$ cat src/rtl/disp_scan_ctrl.sv
// rtl/disp_scan_ctrl.sv - 4-digit 7-segment scan controller with frame-synchronous double buffer
//
// Scans four digits in turn. Each digit is lit for DIV clocks, followed by GAP
// clocks with every anode off so the previous digit does not ghost into the
// next. A new hex value captured by LOAD sits in a shadow buffer and is only
// copied into the displayed (active) buffer at the start of a frame, so a frame
// never shows a mix of old and new digits.
//
// Ports:
//   CLK      in   1   system clock, rising edge
//   RST      in   1   asynchronous active-high reset
//   EN       in   1   scan enable, 0 = display dark
//   LOAD     in   1   one-cycle strobe capturing DATA_IN/DP_IN
//   DATA_IN  in  16   four hex nibbles, [3:0] = digit 0 (rightmost)
//   DP_IN    in   4   decimal points, active high, bit i = digit i
//   BLANK_LZ in   1   blank leading zero digits (digit 0 is never blanked)
//   SEL      out  2   current digit index for the 2:4 decoder
//   ANODES   out  4   active-low anode enables
//   SEGS     out  8   active-low {dp,g,f,e,d,c,b,a}
//   FRAME    out  1   one-cycle pulse when the active buffer is updated

module disp_scan_ctrl #(
  parameter int DIV = 50000,
  parameter int GAP = 16
) (
  input  logic        CLK,
  input  logic        RST,
  input  logic        EN,
  input  logic        LOAD,
  input  logic [15:0] DATA_IN,
  input  logic [3:0]  DP_IN,
  input  logic        BLANK_LZ,
  output logic [1:0]  SEL,
  output logic [3:0]  ANODES,
  output logic [7:0]  SEGS,
  output logic        FRAME
);

  localparam int MAXV = (DIV > GAP) ? ((DIV > 2) ? DIV : 2) : ((GAP > 2) ? GAP : 2);
  localparam int CW   = $clog2(MAXV);

  localparam logic [CW-1:0] DIV_LAST = CW'(DIV - 1);
  localparam logic [CW-1:0] GAP_LAST = CW'((GAP > 0) ? GAP - 1 : 0);

  localparam logic [1:0] S_OFF = 2'd0;
  localparam logic [1:0] S_ON  = 2'd1;
  localparam logic [1:0] S_GAP = 2'd2;

  logic [1:0]    st, st_n;
  logic [1:0]    sel_n;
  logic [CW-1:0] cnt, cnt_n;
  logic          boundary;

  logic [15:0]   shadow, active;
  logic [3:0]    shadow_dp, active_dp;
  logic          pending;

  logic [3:0]    nib;
  logic          lz_dark;

  // Segment pattern {g,f,e,d,c,b,a}, active low.
  function automatic logic [6:0] hex7(input logic [3:0] v);
    case (v)
      4'h0: hex7 = 7'h40;
      4'h1: hex7 = 7'h79;
      4'h2: hex7 = 7'h24;
      4'h3: hex7 = 7'h30;
      4'h4: hex7 = 7'h19;
      4'h5: hex7 = 7'h12;
      4'h6: hex7 = 7'h02;
      4'h7: hex7 = 7'h78;
      4'h8: hex7 = 7'h00;
      4'h9: hex7 = 7'h10;
      4'hA: hex7 = 7'h08;
      4'hB: hex7 = 7'h03;
      4'hC: hex7 = 7'h46;
      4'hD: hex7 = 7'h21;
      4'hE: hex7 = 7'h06;
      default: hex7 = 7'h0E;
    endcase
  endfunction

  // Scan sequencing. boundary marks the edge that starts a new frame: entry
  // from OFF, or SEL wrapping from digit 3 back to digit 0.
  always_comb begin
    st_n     = st;
    sel_n    = SEL;
    cnt_n    = cnt;
    boundary = 1'b0;
    if (!EN) begin
      st_n  = S_OFF;
      sel_n = 2'd0;
      cnt_n = '0;
    end else begin
      case (st)
        S_OFF: begin
          st_n     = S_ON;
          sel_n    = 2'd0;
          cnt_n    = '0;
          boundary = 1'b1;
        end
        S_ON: begin
          if (cnt == DIV_LAST) begin
            cnt_n = '0;
            if (GAP > 0) begin
              st_n = S_GAP;
            end else begin
              sel_n    = SEL + 2'd1;
              boundary = (SEL == 2'd3);
            end
          end else begin
            cnt_n = cnt + 1'b1;
          end
        end
        S_GAP: begin
          if (cnt == GAP_LAST) begin
            cnt_n    = '0;
            st_n     = S_ON;
            sel_n    = SEL + 2'd1;
            boundary = (SEL == 2'd3);
          end else begin
            cnt_n = cnt + 1'b1;
          end
        end
        default: begin
          st_n  = S_OFF;
          sel_n = 2'd0;
          cnt_n = '0;
        end
      endcase
    end
  end

  // Nibble of the digit being scanned, and whether it is a blanked leading
  // zero (it and every digit to its left are zero with no decimal point).
  always_comb begin
    nib     = active[3:0];
    lz_dark = 1'b0;
    case (SEL)
      2'd0: nib = active[3:0];
      2'd1: begin
        nib     = active[7:4];
        lz_dark = (active[15:4] == 12'h0) && (active_dp[3:1] == 3'b0);
      end
      2'd2: begin
        nib     = active[11:8];
        lz_dark = (active[15:8] == 8'h0) && (active_dp[3:2] == 2'b0);
      end
      default: begin
        nib     = active[15:12];
        lz_dark = (active[15:12] == 4'h0) && !active_dp[3];
      end
    endcase
  end

  always_ff @(posedge CLK or posedge RST) begin
    if (RST) begin
      st  <= S_OFF;
      SEL <= 2'd0;
      cnt <= '0;
    end else begin
      st  <= st_n;
      SEL <= sel_n;
      cnt <= cnt_n;
    end
  end

  // Outputs follow the scan state one cycle later; dropping EN darkens them
  // on the very next edge rather than after the lag.
  always_ff @(posedge CLK or posedge RST) begin
    if (RST) begin
      ANODES <= 4'hF;
      SEGS   <= 8'hFF;
    end else if (!EN || st != S_ON || (BLANK_LZ && lz_dark)) begin
      ANODES <= 4'hF;
      SEGS   <= 8'hFF;
    end else begin
      ANODES <= ~(4'b0001 << SEL);
      SEGS   <= {~active_dp[SEL], hex7(nib)};
    end
  end

  // Double buffer. A LOAD coinciding with a frame boundary bypasses the
  // shadow and goes straight to the active buffer.
  always_ff @(posedge CLK or posedge RST) begin
    if (RST) begin
      shadow    <= 16'h0;
      shadow_dp <= 4'h0;
      active    <= 16'h0;
      active_dp <= 4'h0;
      pending   <= 1'b0;
      FRAME     <= 1'b0;
    end else if (boundary) begin
      FRAME   <= LOAD || pending;
      pending <= 1'b0;
      if (LOAD) begin
        active    <= DATA_IN;
        active_dp <= DP_IN;
      end else if (pending) begin
        active    <= shadow;
        active_dp <= shadow_dp;
      end
    end else begin
      FRAME <= 1'b0;
      if (LOAD) begin
        shadow    <= DATA_IN;
        shadow_dp <= DP_IN;
        pending   <= 1'b1;
      end
    end
  end

endmodule

$ cat config.mk
export PLATFORM = asap7
export DESIGN_NAME = disp_scan_ctrl
export DESIGN_NICKNAME = d
export VERILOG_FILES = /design/src/rtl/disp_scan_ctrl.sv
export SDC_FILE = /design/constraint.sdc
export NUM_CORES = 1
export LEC_CHECK = 0
export BUFFER_PORTS_ARGS = -buffer_cell BUFx2_ASAP7_75t_R
export CELL_PAD_IN_SITES_DETAIL_PLACEMENT = 0
export CELL_PAD_IN_SITES_GLOBAL_PLACEMENT = 1
export CORE_MARGIN = 1.2
export CORE_UTILIZATION = 53
export CORNER = TC
export CTS_CLUSTER_SIZE = 20
export DETAILED_ROUTE_END_ITERATION = 12
export PLACE_DENSITY_LB_ADDON = 0.05
export RECOVER_POWER = 50
export SLEW_MARGIN = 10
export SYNTH_ARGS = -nofsm -noshare
export SYNTH_HDL_FRONTEND = slang
export SYNTH_SLANG_ARGS = --single-unit
export TNS_END_PERCENT = 5
$ cat constraint.sdc
# times in ps, capacitances in fF
create_clock -name CLK -period 860 [get_ports CLK]
set_clock_uncertainty 20 [all_clocks]
set_input_delay 215 -clock CLK [delete_from_list [all_inputs] [get_ports CLK]]
set_output_delay 215 -clock CLK [all_outputs]
set_load 5 [all_outputs]
# ---- Yosys cells after proc, flatten, opt, wreduce, memory -nomap -nowiden
# Memories as Yosys holds them, arrays and structs flattened.
# Index checks and enable logic that the tools add are counted.
dict set report classes {
  n_eq_ne 11
  bitwise 3
  n_shift 1
  muxes 27
  n_reduce_logical 22
  order_cmp 1
  add_sub_neg 2
}
# cell n
set op_table {}
lappend op_table {{two-way mux 16 bit} 5}
lappend op_table {{one-hot mux 16 bit (2 select lines)} 1}
lappend op_table {{adder 16 x 1 -> 16 bit, second input constant} 1}
lappend op_table {{== test 16 bit, second input constant} 1}
lappend op_table {{== test 16 x 4 -> 1 bit, second input constant} 1}
lappend op_table {{zero test 12 bit} 1}
lappend op_table {{two-way mux 4 bit} 3}
lappend op_table {{one-hot mux 4 bit (3 select lines)} 1}
lappend op_table {{two-way mux 2 bit} 5}
lappend op_table {{zero test 8 bit} 1}
lappend op_table {{two-way mux 8 bit} 1}
lappend op_table {{AND reduction 2 bit} 4}
lappend op_table {{== test 2 bit, second input constant} 3}
lappend op_table {{zero test 2 bit} 3}
lappend op_table {{two-way mux 1 bit} 6}
lappend op_table {{!= test 3 bit, second input constant} 2}
lappend op_table {{one-hot mux 2 bit (3 select lines)} 1}
lappend op_table {{== test 2 x 1 -> 1 bit, second input constant} 2}
lappend op_table {{logical AND 1 bit} 4}
lappend op_table {{zero test 4 bit} 1}
lappend op_table {{inverter 4 bit} 1}
lappend op_table {{one-hot mux 2 bit (2 select lines)} 1}
lappend op_table {{nonzero test 2 bit} 2}
lappend op_table {{left shift 1 x 2 -> 4 bit, first input constant} 1}
lappend op_table {{other kinds (11)} 15}
dict set report word_totals {
  regBits 74
  input_bits 25
  memories 1
  out_inout_bits 15
  mem_bits_ro 112
  wordCells 79
}
# memory words word_bits read_ports rd_clocked_by_memory_dff write_ports line
set memory_table {}
lappend memory_table {{(no name shown)} 16 7 1 0 0 63} ;# case (v)

# ---- Depth between registers and ports, before layout
# Gate-level depths: netlist (run 1).
dict set report logic_depth {
  depth_word 6
  ltp_mapped 7
  mapped_depth_nobuf 5
}

# ---- Least setup slack after synthesis (run 1)
# No wires, ideal clock.
dict set report synth_timing {
  path_kind {input to register}
  startpoint {in EN}
  endpoint {reg shadow[0]}
  n_path_buf 1
  setup_time_ps 18.8
  t_required_ps 821.2
  t_arrival_ps 367.2
  slack_ps 454.0
  cell_stages 6
  path_cell_list {AND2x2 -> AND4x1 -> AO221x1 -> BUFx2 -> NAND2x1 -> OA21x2}
}
dict set report synth_between {
  elab_chain_len 3
}
# element line
set synth_lines {}
lappend synth_lines {{start: declaration} 28} ;# input logic EN,
lappend synth_lines {{two-way mux 1 bit} 90} ;# if (!EN) begin
lappend synth_lines {{inverter 1 bit (no line)} --}
lappend synth_lines {{AND reduction 2 bit (no line)} --}
lappend synth_lines {{end signal: assignment} 187} ;# shadow <= 16'h0;
lappend synth_lines {{end signal: assignment} 206} ;# shadow <= DATA_IN;
lappend synth_lines {{end: declaration} 54} ;# logic [15:0] shadow, active;
# No other way between the ends.
# A chain may end at the register's enable or synchronous reset.

# ---- Worst setup path after layout (run 1)
dict set report layout_timing {
  startpoint {reg SEL[0]}
  endpoint {out SEL[0]}
}
# element line
set layout_rtl {}
lappend layout_rtl {{start: declaration} 33} ;# output logic [1:0] SEL,
lappend layout_rtl {{start signal: assignment} 163} ;# SEL <= sel_n;
# No word-level cell between the ends.

==> results of run 1 <==
-- cell type report --
class                      instances  area (um2)  share of cell area (%)
clock buffer                      12       0.977                    1.46
clock inverter                     4       0.321                   0.478
inverter                          41        1.81                    2.70
multi-input combinational        256        27.3                    40.8
sequential                        74        28.1                    41.8
tap                               76        2.22                    3.31
tie                               74        3.24                    4.83
timing repair buffer              42        3.09                    4.61
-- logic make-up (layout without fill, tap and decap cells) --
family | count (synthesis) | count (layout) | synth area share, %
AOI/OAI and AO/OA | 100 | 100 | 21.8
xor gates and xnor gates | 5 | 5 | 1.36
buffers and inverters | 62 | 99 | 5.80
DFF | 74 | 74 | 47.7
other | 1 | 74 | 0.0743
and+or+nand+nor | 151 | 151 | 23.3
-- layer usage --
layer | vias up | wire [um]
M5 | 0 | 32
M7 | - | 0
M4 | 34 | 76
M3 | 161 | 450
M1 | 1506 | -
M2 | 2092 | 377
M6 | 0 | 0
-- synth_stat cells --
master       number
XOR2x2            4
AO22x1           21
OA211x2          27
INVx1            40
NOR2x1            4
TIEHIx1           1
AOI22x1           2
DFFASRHQNx1      74
AND2x2           24
AO21x1            6
AND3x1           21
OR2x2             6
AND4x1           10
AOI211x1          3
OAI21x1           3
AO221x1           3
OR5x1             3
NAND3x1           1
AND2x4            1
AOI21x1           1
AO211x2           9
NAND2x1          60
INVx2             1
AND5x1            2
BUFx2            20
OA21x2           25
BUFx6f            1
XNOR2x2           1
OR4x1             7
OR3x1            12
-- flip-flops by register name, summed over array words and instances (netlist names) --
register	flops
SEGS	8
cnt	16
st	2
shadow	16
SEL	2
shadow_dp	4
FRAME	1
pending	1
active_dp	4
ANODES	4
active	16
-- worst max-delay path by stage --
stage,start,end,cells past startpoint
floorplan,RST,ANODES[0]$_DFF_PP1_,1
global placement,LOAD,active[10]$_DFFE_PP0P_,6
detailed placement,LOAD,active[7]$_DFFE_PP0P_,6
CTS,SEL[0]$_DFFE_PP0P_,SEL[0],2
global route,SEL[0]$_DFFE_PP0P_,SEL[0],2
finish,SEL[0]$_DFFE_PP0P_,SEL[0],2
-- power groups by stage --
stage               combinational (uW)  clock [uW]  sequential, uW
CTS                               79.8        54.9             114
finish                            79.4        53.7             114
global placement                  78.8           0             117
global route                      84.2        58.2             115
detailed placement                79.6           0             117
floorplan                         70.8           0             115
-- worst max-delay path, cell delays in order (launching register included) --
cell and delay (ps):
DFFASRHQNx1 102, INVx1 77, BUFx2 47
-- metrics by stage --
stage / hold WS (ps) / power [uW]
final: 39.1 / 247
after global routing: 41.1 / 257
after CTS: 39.2 / 249
after detailed placement: 41.2 / 197
after global placement: 40.6 / 196
after floorplan: 38.5 / 186
-- cells in the final DEF, fill, tap and decap left out, drive strengths merged, types with 12 or more instances in the layout --
cell and instances:
BUF 54, AO22 21, OA21 25, DFFASRHQN 74, AND3 21, NAND2 60, OR3 12, INV 45
TIEHI 74, OA211 27, AND2 25
==> results by stage, run 1 <==
Critical path:
- Counting cells, the worst reg-to-reg path comes to 5.
- The required time of the critical path is about 630 ps.
- In this run the worst path has a maximum fanout of 14.
- The critical path startpoint category is a flop.
- Data on the critical path arrives at its endpoint at 293 ps.
- The worst setup path is captured at an output port.
- The startpoint identified for the worst register-to-register timing path is SEL[0]$_DFFE_PP0P_.
- The setup slack of the worst register-to-register path is 410 ps.
- The endpoint identified for the worst register-to-register timing path is active[8]$_DFFE_PP0P_.
- The critical path is of the reg -> out type.

Finish:
- The area growth from synthesis to layout is 13.9%.
- The filler-free cell count of the finished design is between 500 and 600.
- With fillers left out, the area of the finished cells amounts to ~67 um2.
- Counting the fill cells in the layout gives roughly 600.
- At the end of the flow, the number of nets in the layout was ~520.
- Measured on the finished design, the core utilization comes to between 60% and 70%.
- 0 antenna diodes ended up in the layout.
- The share of layout cells above drive strength 1 is ~31%.

Timing:
- The count of endpoints failing setup in the final report is 0.
- The worst-case headroom to the max-slew limit is between 3 and 4%.
- The number of failing hold endpoints at the final stage came to 0.
- For the pin with the worst max-slew slack, the measured transition is 310 ps.
- Across all setup checks in the final design, the least slack found is about 330 ps.
- The number of slew-limit violations in the final report is 0.
- The final critical delay including setup and external delays is 528 ps.
- For the final routed database, the setup TNS stands at 0 ps.
- Based on the critical path, the design can be clocked at up to ~1900 MHz.
- In the finished design, the share of the clock period the worst path needs comes to between 60% and 70%.
- Setup repair after global routing left no endpoint under its margin.

GRT:
- The total congestion overflow after global routing is 0.
- Global routing consumed, on the M2 layer, between 15 and 20% of the routing resources.
- The global-route wire length before repair is around 1600 um.
- The number of global-route vias before repair is 3,398.
- For this run, global-route usage on M3 was measured as between 10 and 15%.
- The all-layer global routing usage is 7.02%.
- Entering global routing, the biggest net connects 44 pins.
- In this run the most used layer during global routing was M2.
- The M4 usage in global routing is 2.53%.

Clocking:
- The clock sink count is 74.
- After clock tree synthesis, the flow added hold-fix buffers numbering 0.
- The number of clock buffers inserted by TritonCTS is 9.
- The number of buffers on the longest clock path is 2.
- The root buffer cell chosen for the clock tree is BUFx2.
- TritonCTS built the clock tree.
- For the worst-skew pair, the clock arrives at the later sink with an insertion delay of 66 ps.
- The H-tree was split into 3 levels.
- Post-CTS repair changed the size of 0 cells.
- Once the clock tree was built, the setup fixing pass inserted 0 buffers.
- The clock transition time at the flip-flop clock pins of the worst setup and hold paths is between 30 and 40 ps.

Route:
- The number of DRC violations after detailed routing is 0.
- The total detailed-routing wirelength is around 940 um.
- The mean number of vias per cell is between 6 and 7.
- The routed length per instance is 1.62 um.
- The first routing iteration left 84 violations.
- The number of optimization iterations in the first detailed-route pass is 4.
- The vias after detailed routing is between 3,000 and 4,000.
- Once detail routing completed, the nets flagged for antenna violations numbered 0.

Min path:
- The critical hold path startpoint is pending$_DFFE_PP0P_.
- The worst hold path terminates at pending$_DFFE_PP0P_.
- The worst hold-check path type is reg -> reg.
- The instance count along the most critical hold path is 1.

Power:
- In this run the static leakage power is ~0.042 uW.
- Registers are responsible for between 40 and 50% of the overall power.
- The clock group share of total power is 21.7%.
- The internal power is ~160 uW.
- The worst-case IR drop observed on VDD is roughly 0.0013 V.
- For this design the total switching power over the nets is 86.9 uW.
- The total power density per cell area is about 3700 nW/um2.
- The share of total power dissipated in combinational logic is about a third.
- In this run switching power makes up about a third of total power.

Synth:
- The number of warnings printed during yosys synthesis is 1.
- The share of the Yosys chip area taken by registers is approximately 48%.
- The mean instance size in the synthesized netlist is between 0.1 and 0.15 um2.
- The synthesized design devotes to its leading area cell type 47.7% of total area.
- DFFASRHQNx1 takes more of the synthesized area than any other cell.
- In this run, distinct cell masters in the synthesized netlist total 30.
- Sorting the synthesized cells by area gives the leading types as DFFASRHQNx1 (48%), NAND2x1 (8.9%), OA211x2 (5.4%).
- The gate count of the mapped netlist is just under 400.
- The synthesized netlist occupies a cell area of 58.8 um2.
- The synthesized flop and latch total is 74.

Run:
- Across the run, the number of max-cap violations was 0.

Placed design:
- The placed cell count is about 560.
- The HPWL after detailed placement is a little under 700 um.
- The setup slack at placement is roughly 310 ps.
- Once placement finished, the instance area stood at roughly 66 um2.
- During placement, the flow inserted port buffers numbering 39.
- Routability-driven placement finished with a final weighted congestion of approximately 0.53.

Die:
- The effective utilization at floorplan is a little over half.
- After floorplanning, the core was sized to cover 107 um2.
- The die covers around 170 um2.
- In this run the count of I/O pins placed on the die edge is 40.
- From left edge to right edge, the die measures ~13 um.
- In this run the vertical extent of the chip is ~13 um.
- The number of standard-cell rows in the floorplan is 38.

Status:
- The flow ran to the end, and the final reports show no timing, DRC or antenna violations.
Power figures use the tool's default switching activity.
==> run 2, diff against run 1 <==
--- a/config.mk
+++ b/config.mk
@@ -9,7 +9,7 @@
 export CELL_PAD_IN_SITES_DETAIL_PLACEMENT = 0
 export CELL_PAD_IN_SITES_GLOBAL_PLACEMENT = 1
 export CORE_MARGIN = 1.2
-export CORE_UTILIZATION = 53
+export CORE_UTILIZATION = 44
 export CORNER = TC
 export CTS_CLUSTER_SIZE = 20
 export DETAILED_ROUTE_END_ITERATION = 12
==> constraint.sdc (replaced) <==
# times in ps, capacitances in fF
create_clock -name CLK -period 454 [get_ports CLK]
set_clock_uncertainty 20 [all_clocks]
set_input_delay 113.5 -clock CLK [delete_from_list [all_inputs] [get_ports CLK]]
set_output_delay 113.5 -clock CLK [all_outputs]
set_load 5 [all_outputs]
==> run 2 against run 1 <==
Net effect:
- first-iteration DRC count shrank 1.2%
- die area rose by 17%
- cell count is 1.9% higher
- largest power group unchanged
- flip-flop and latch count unchanged
- critical endpoint is now SEL[1]
==> results by stage, run 2 (same netlist as run 1, synthesis figures left out) <==
Status:
- The run finished with clean final reports.

Placed design:
- The detailed placer's ending HPWL is approximately 770 um.
- Port buffering added 39 buffers.
- The congestion estimate from routability-driven global placement came to approximately 0.56.

Finish:
- After the last flow step, the layout net total stands at ~530.
- The utilization of the core after routing is a little over half.
- Leaving out fill and tap cells, the most frequent cells in the layout are DFFASRHQNx1 (74), TIEHIx1 (74), NAND2x1 (60), BUFx2 (41), INVx1 (40).
- The area growth from synthesis to layout is 15.7%.
- In the final layout, the share of cells above drive strength 1 is between 30% and 40%.
- The repair_antennas step left the layout with diodes totalling 0.
- In the final layout, the registers with the most flip-flops are active x16, cnt x16, shadow x16.

Clocking:
- The number of gates resized after CTS is 0.
- The clock tree from TritonCTS is built.
- Post-CTS timing repair inserted 0 buffers for setup.
- The clock reaches the later pin of the worst-skew pair after 63 ps.
- The root cell of the clock tree is BUFx4.
- After clock tree synthesis, the clock-pin slew on the worst setup and hold paths is ~22 ps.
- The CTS H-tree depth is 3.
- The number of clock buffers inserted by TritonCTS is 9.
- The tree built by TritonCTS fans out to 74 sinks.
- The hold-fix buffer count after cts is 0.
- The longest clock path from root to sink contains 2 buffers.

Timing:
- The accumulated negative setup slack is 0 ps.
- The highest attainable clock frequency is 2390 MHz.
- Setup repair after global routing left no endpoint under its margin.
- The count of endpoints failing setup in the final report is 0.
- The share of the cycle needed by the critical path after routing is between 90 and 100%.
- For the pin with the worst max-slew slack, the measured transition is just under 300 ps.
- Headroom to the max-slew limit came out at 8.83%.
- The number of slew-limit violations in the final report came to 0.
- The number of failing hold endpoints at the final stage was 0.
- Subtracting the final worst setup slack from the clock period gives 418 ps.

Power:
- Summed over all cells, the static leakage comes to 0.0432 uW.
- The total power density per cell area is about 7300 nW/um2.
- The design draws 498 uW.
- VDD sags by at most 0.00197 V.

GRT:
- The all-layer global routing usage is roughly 7%.
- Entering global routing, the biggest net connects between 60 and 70 pins.
- The global-route wire length before repair is 1770 um.
- The number of global-route vias before repair is roughly 3,700.
- The total overflow left after global routing is 0.

Route:
- After detailed routing, the wire length on M2 is approximately 450 um.
- The mean number of vias per cell is about 6.7.
- The final layout contains routed wiring with a total length of approximately 1100 um.
- The number of nets with antenna violations after routing is 0.
- After detailed routing, the number of remaining DRC violations is 0.
- The vias after detailed routing is slightly below 4,000.
- The detailed-routed wire length on M3 is ~520 um.
- The violation count after the first detailed-route iteration is slightly above 80.
- Summed over all nets, wire length on M4 after detailed routing comes to between 60 and 70 um.
- After detailed routing, the average wire length per cell comes to 1.84 um.
- The number of optimization iterations in the first detailed-route pass is 4.

Critical path:
- The element type at the critical path end is an output port.
- The worst-path cell with the longest stage delay is DFFASRHQNx1.
- The setup slack of the worst register-to-register path is about 74 ps.
- In this run the critical register-to-register path is captured at active[9]$_DFFE_PP0P_.
- Data on the critical path is required at its endpoint by between 300 and 400 ps.
- The critical path in this run is classified as reg -> out.
- The worst setup path is launched from a flop.
- The startpoint identified for the worst register-to-register timing path is SEL[1]$_DFFE_PP0P_.
- The number of buffers and inverters on the critical path is 2.
- The largest driver fanout on the critical path is 17.
- The largest single stage delay on the critical path is ~110 ps.
- Data on the critical path arrives at its endpoint at around 280 ps.
- Walking the worst path, the cells encountered are INVx2 -> BUFx2.
- The top cell family by delay on the critical path is buffers and inverters.
- The cell depth of the worst flop-to-flop path is 5.

Die:
- For this configuration, the core starts out at a cell density of around 45%.
- The area enclosed by the die boundary is about 190 um2.
- The die span in y is around 14 um.
- The initialized floorplan defines 42 standard-cell rows.
- The total I/O pin count is 40.
- The width of the chip is 14.0 um.
- The region available for standard cell placement spans about 130 um2.

Min path:
- The worst hold-check path type is reg -> reg.
- The endpoint with the worst hold slack is pending$_DFFE_PP0P_.
- The critical hold path startpoint is pending$_DFFE_PP0P_.
- Along the worst hold path, the cell count comes to 1.

Run:
- The number of max-capacitance violations reported is 0.
## run 2: changes by cell type in the layout (fill, tap and decap cells not counted), moves of 2 or more
| cell | before | now |
|---|---|---|
| BUFx10 | 0 | 2 |
| INVx3 | 3 | 0 |
| BUFx2 | 51 | 41 |
| BUFx3 | 2 | 7 |
| BUFx4 | 0 | 9 |
## run 2: layout make-up
cell class | count | area [um2]
well taps | 84 | 2.45
multi-input cells | 256 | 27.3
clock inverters | 1 | 0.0875
fillers | 745 | 62.4
inverters | 41 | 1.81
repair buffers | 47 | 3.53
tie cells | 74 | 3.24
clock buffers | 13 | 1.57
flip-flops and latches | 74 | 28.1
## run 2: power breakdown
part           leakage [uW]  internal (uW)  switching, uW
sequential           0.0129            193           25.2
clock               0.00210           64.5           63.8
combinational        0.0282           76.5           74.9
## run 2: worst reg2reg max path: stages, from the launching register on
cell         delay [ps]
DFFASRHQNx1         110
INVx2                62
AND4x1               34
AO22x1               31
NAND2x1              60
AO22x1               47
## run 2: how the worst max path moves through the flow
| stage | start | endpoint | slack, ps | depth (start not counted) |
|---|---|---|---|---|
| 2_1_floorplan | RST | ANODES[0]$_DFF_PP1_ | 19 | 1 |
| 3_3_place_gp | SEL[1]$_DFFE_PP0P_ | active_dp[0]$_DFFE_PP0P_ | 86 | 5 |
| 3_5_place_dp | SEL[1]$_DFFE_PP0P_ | active_dp[0]$_DFFE_PP0P_ | 75 | 5 |
| 4_1_cts | SEL[1]$_DFFE_PP0P_ | SEL[1] | 37 | 2 |
| 5_1_grt | SEL[1]$_DFFE_PP0P_ | SEL[1] | 23 | 2 |
| 6_report | SEL[1]$_DFFE_PP0P_ | SEL[1] | 36 | 2 |
## run 2: metrics by stage
step	hold slack [ps]	worst slack [ps]	cell area [um2]	std cells
global route	42.5	22.7	68.1	590
detailed placement	41.6	75.3	66.5	576
CTS	41.0	36.6	68.2	590
global placement	40.8	85.8	66.5	576
floorplan	38.5	18.5	62.0	466
finish	40.8	36.0	68.1	590
## run 2: per-layer routing
layer,global-route usage [%],share of wire [%]
M7,0,0
M5,2.96,3.9
M3,13.8,48
M4,1.75,5.9
M6,0,0
M2,16.0,42
==> run 3, diff against run 2 <==
--- a/config.mk
+++ b/config.mk
@@ -8,6 +8,7 @@
 export BUFFER_PORTS_ARGS = -buffer_cell BUFx2_ASAP7_75t_R
 export CELL_PAD_IN_SITES_DETAIL_PLACEMENT = 0
 export CELL_PAD_IN_SITES_GLOBAL_PLACEMENT = 1
+export CORE_ASPECT_RATIO = 0.8
 export CORE_MARGIN = 1.2
 export CORE_UTILIZATION = 44
 export CORNER = TC
==> run 3 against run 2 <==
Net effect:
- the run now ends with slew limit unresolved
- sequential share of layout area grew 0.26 points
- fmax grew 11%
- first-iteration DRC count shrank 61%
- cell count shrank 1.7%
- non-clock buffer count shrank 2
- die area grew 0.18%
- register-to-register slack gained 15 ps
- global-route usage shrank 0.31 points
- sequential power is essentially flat
- utilization grew 0.50 points
- setup slack gained 43 ps
- critical endpoint unchanged
- largest cell class unchanged
==> results by stage, run 3 (same netlist as run 1, synthesis figures left out) <==
Min path:
- In this run the most critical hold path is launched from pending$_DFFE_PP0P_.
- The min-delay analysis places its worst path in the category reg -> reg.

Finish:
- The utilization of the core after routing is 52.7%.
- The multi-input combinational cells in the finished layout cover a total of approximately 27 um2.
- In the layout the commonest cells are DFFASRHQNx1 (74), TIEHIx1 (74), NAND2x1 (60), BUFx2 (41), INVx1 (40).
- The area growth from synthesis to layout is 15.0%.
- The filler cells instantiated in the layout total 714.
- Of the cells placed in the final design, the portion with a size suffix greater than 1 is between 30% and 40%.
- The largest registers in the layout are active x16, cnt x16, shadow x16.
- The number of antenna diodes in the final layout is 0.
- Across the whole layout, storage elements account for about 28 um2.
- The final layout contains around 530 nets.

Critical path:
- The end of the worst register-to-register path is cnt[15]$_DFF_PP0_.
- The critical path contains buffers and inverters numbering 3 combined.
- On the critical path the largest part of the delay comes from buffers and inverters.
- The number of gates on the worst path with buffers counted is 3.
- The most critical setup path has its endpoint at SEL[1].
- The critical path startpoint category is a flop.
- The critical path is of the reg -> out type.
- In this run the critical register-to-register path is launched from cnt[0]$_DFF_PP0_.
- Walking the worst path, the cells encountered are BUFx3 -> INVx2 -> BUFx2.
- The signal arrival time at the worst endpoint is between 200 and 250 ps.
- The critical path starts at SEL[1]$_DFFE_PP0P_.
- The delay contributed by the slowest stage of the critical path is between 50 and 60 ps.
- STA classifies the critical path endpoint as an output port.
- The largest driver fanout on the critical path is 17.
- The slowest stage of the critical path is the DFFASRHQNx1 cell.
- The cell depth of the worst flop-to-flop path is 5.
- The setup slack of the worst register-to-register path is 89 ps.
- The required time of the critical path is 321 ps.

Timing:
- The accumulated negative setup slack is 0 ps.
- Timing would allow up to roughly 2700 MHz.
- Headroom to the max-slew limit came out at -7.35%.
- The number of failing hold endpoints at the final stage is 0.
- Setup repair after global routing left no endpoint under its margin.
- The final critical path takes up 82.6% of the cycle.
- The number of slew-limit violations in the final report was 36.
- The smallest clock period supported by the final layout is computed as approximately 370 ps.
- At the pin with the least slew margin, the transition time is between 300 and 400 ps.
- The count of endpoints failing setup in the final report is 0.

Route:
- Using the TritonRoute via totals, the vias-per-cell ratio works out to ~6.7.
- After detailed routing, the average wire length per cell comes to 1.76 um.
- The total detailed-routing wirelength is around 1000 um.
- The violation count after the first detailed-route iteration is 32.
- The first detailed-routing pass ran for 5 iterations.
- The vias after detailed routing is 3,857.
- The number of nets with antenna violations after routing is 0.
- The number of DRC violations after detailed routing is 0.

Power:
- In this run the power spent charging and discharging nets is roughly 170 uW.
- The internal power is about 320 uW.
- Power spread over the standard cell area amounts to approximately 7300 nW/um2.
- The switching power share of the total is about a third.
- The static power due to leakage is between 0.04 and 0.05 uW.
- The maximum resistive drop on vdd is 0.00192 V.
- The portion of total power attributed to sequential cells is ~44%.
- The share of total power dissipated in combinational logic is 30.6%.
- The share of total power dissipated in the clock network is ~25%.
- The total power is between 400 and 500 uW.

Run:
- The number of max-capacitance violations reported is 0.

Clocking:
- Clock-pin slew was measured on the worst setup and hold paths at ~24 ps.
- In this run the number of H-tree levels came out at 3.
- The clock tree from TritonCTS is built.
- The root buffer cell chosen for the clock tree is BUFx4.
- The number of buffers on the longest clock path is 2.
- The number of gates resized after CTS is 0.
- Buffers added to address setup during post-CTS repair amount to 0.
- The clock drives 74 sinks.
- The number of clock buffers inserted by TritonCTS is 9.
- Buffers inserted to repair hold after CTS numbered 0.
- The later pin in the worst-skew pair is clocked with a latency of ~65 ps.

GRT:
- The total overflow left after global routing is 0.
- For this run, the total global-route usage over all layers was measured as 6.72%.
- The number of global-route vias before repair is 3,485.
- The maximum number of pins on one net before global-route repair is 42.
- The global-route wire length before repair is 1690 um.

Placed design:
- The weighted congestion at the end of routability-driven global placement is approximately 0.55.
- The detailed placer's ending HPWL is 737 um.
- The count of buffers added on input and output ports is 39.

Die:
- The core region is between 100 and 150 um2.
- The number of standard-cell rows in the floorplan is 37.
- The total I/O pin count is 40.
- The die is between 10 and 15 um tall.
- The area enclosed by the die boundary is approximately 200 um2.
- The width of the chip is between 15 and 20 um.
- The effective utilization at floorplan is 45.8%.

Status:
- The flow ran to the end, but the final reports show violations.
- The checks that failed: slew limit.
[run 3: power groups by stage]
| stage | registers, uW | clock network (uW) | logic, uW |
|---|---|---|---|
| 3_5_place_dp | 223 | 0 | 152 |
| 5_1_grt | 220 | 134 | 161 |
| 6_report | 218 | 124 | 151 |
| 2_1_floorplan | 218 | 0 | 134 |
| 3_3_place_gp | 223 | 0 | 151 |
| 4_1_cts | 218 | 128 | 152 |
[run 3: worst min path at each step]
stage	endpoint	slack (ps)	cells past startpoint
global route	pending$_DFFE_PP0P_	43	1
CTS	pending$_DFFE_PP0P_	40	1
detailed placement	pending$_DFFE_PP0P_	41	1
floorplan	pending$_DFFE_PP0P_	39	1
global placement	pending$_DFFE_PP0P_	40	1
finish	pending$_DFFE_PP0P_	40	1
[run 3: metal layers]
metal | vias up | routed length, um | track usage [%]
M3 | 164 | 454 | 11.5
M2 | 2159 | 450 | 17.1
M1 | 1512 | - | -
M6 | 0 | 0 | 0
M7 | - | 0 | 0
M4 | 22 | 87 | 2.78
M5 | 0 | 28 | 2.11
[run 3: metrics by stage]
stage,instance area [um2],setup WS [ps],instances,hold slack (ps)
4_1_cts,67.7,75.4,580,40.1
3_5_place_dp,66.1,86.1,564,40.9
2_1_floorplan,62.0,18.5,466,38.5
6_report,67.7,79.1,580,39.8
5_1_grt,67.7,64.8,580,42.7
3_3_place_gp,66.1,91.3,564,40.3
[run 3: final cells by class]
| type | count | share of cell area [%] |
|---|---|---|
| clock inverter | 5 | 0.668 |
| tie | 74 | 4.78 |
| timing repair buffer | 45 | 5.04 |
| tap | 74 | 3.19 |
| clock buffer | 11 | 1.77 |
| multi-input combinational | 256 | 40.4 |
| sequential | 74 | 41.5 |
| inverter | 41 | 2.67 |
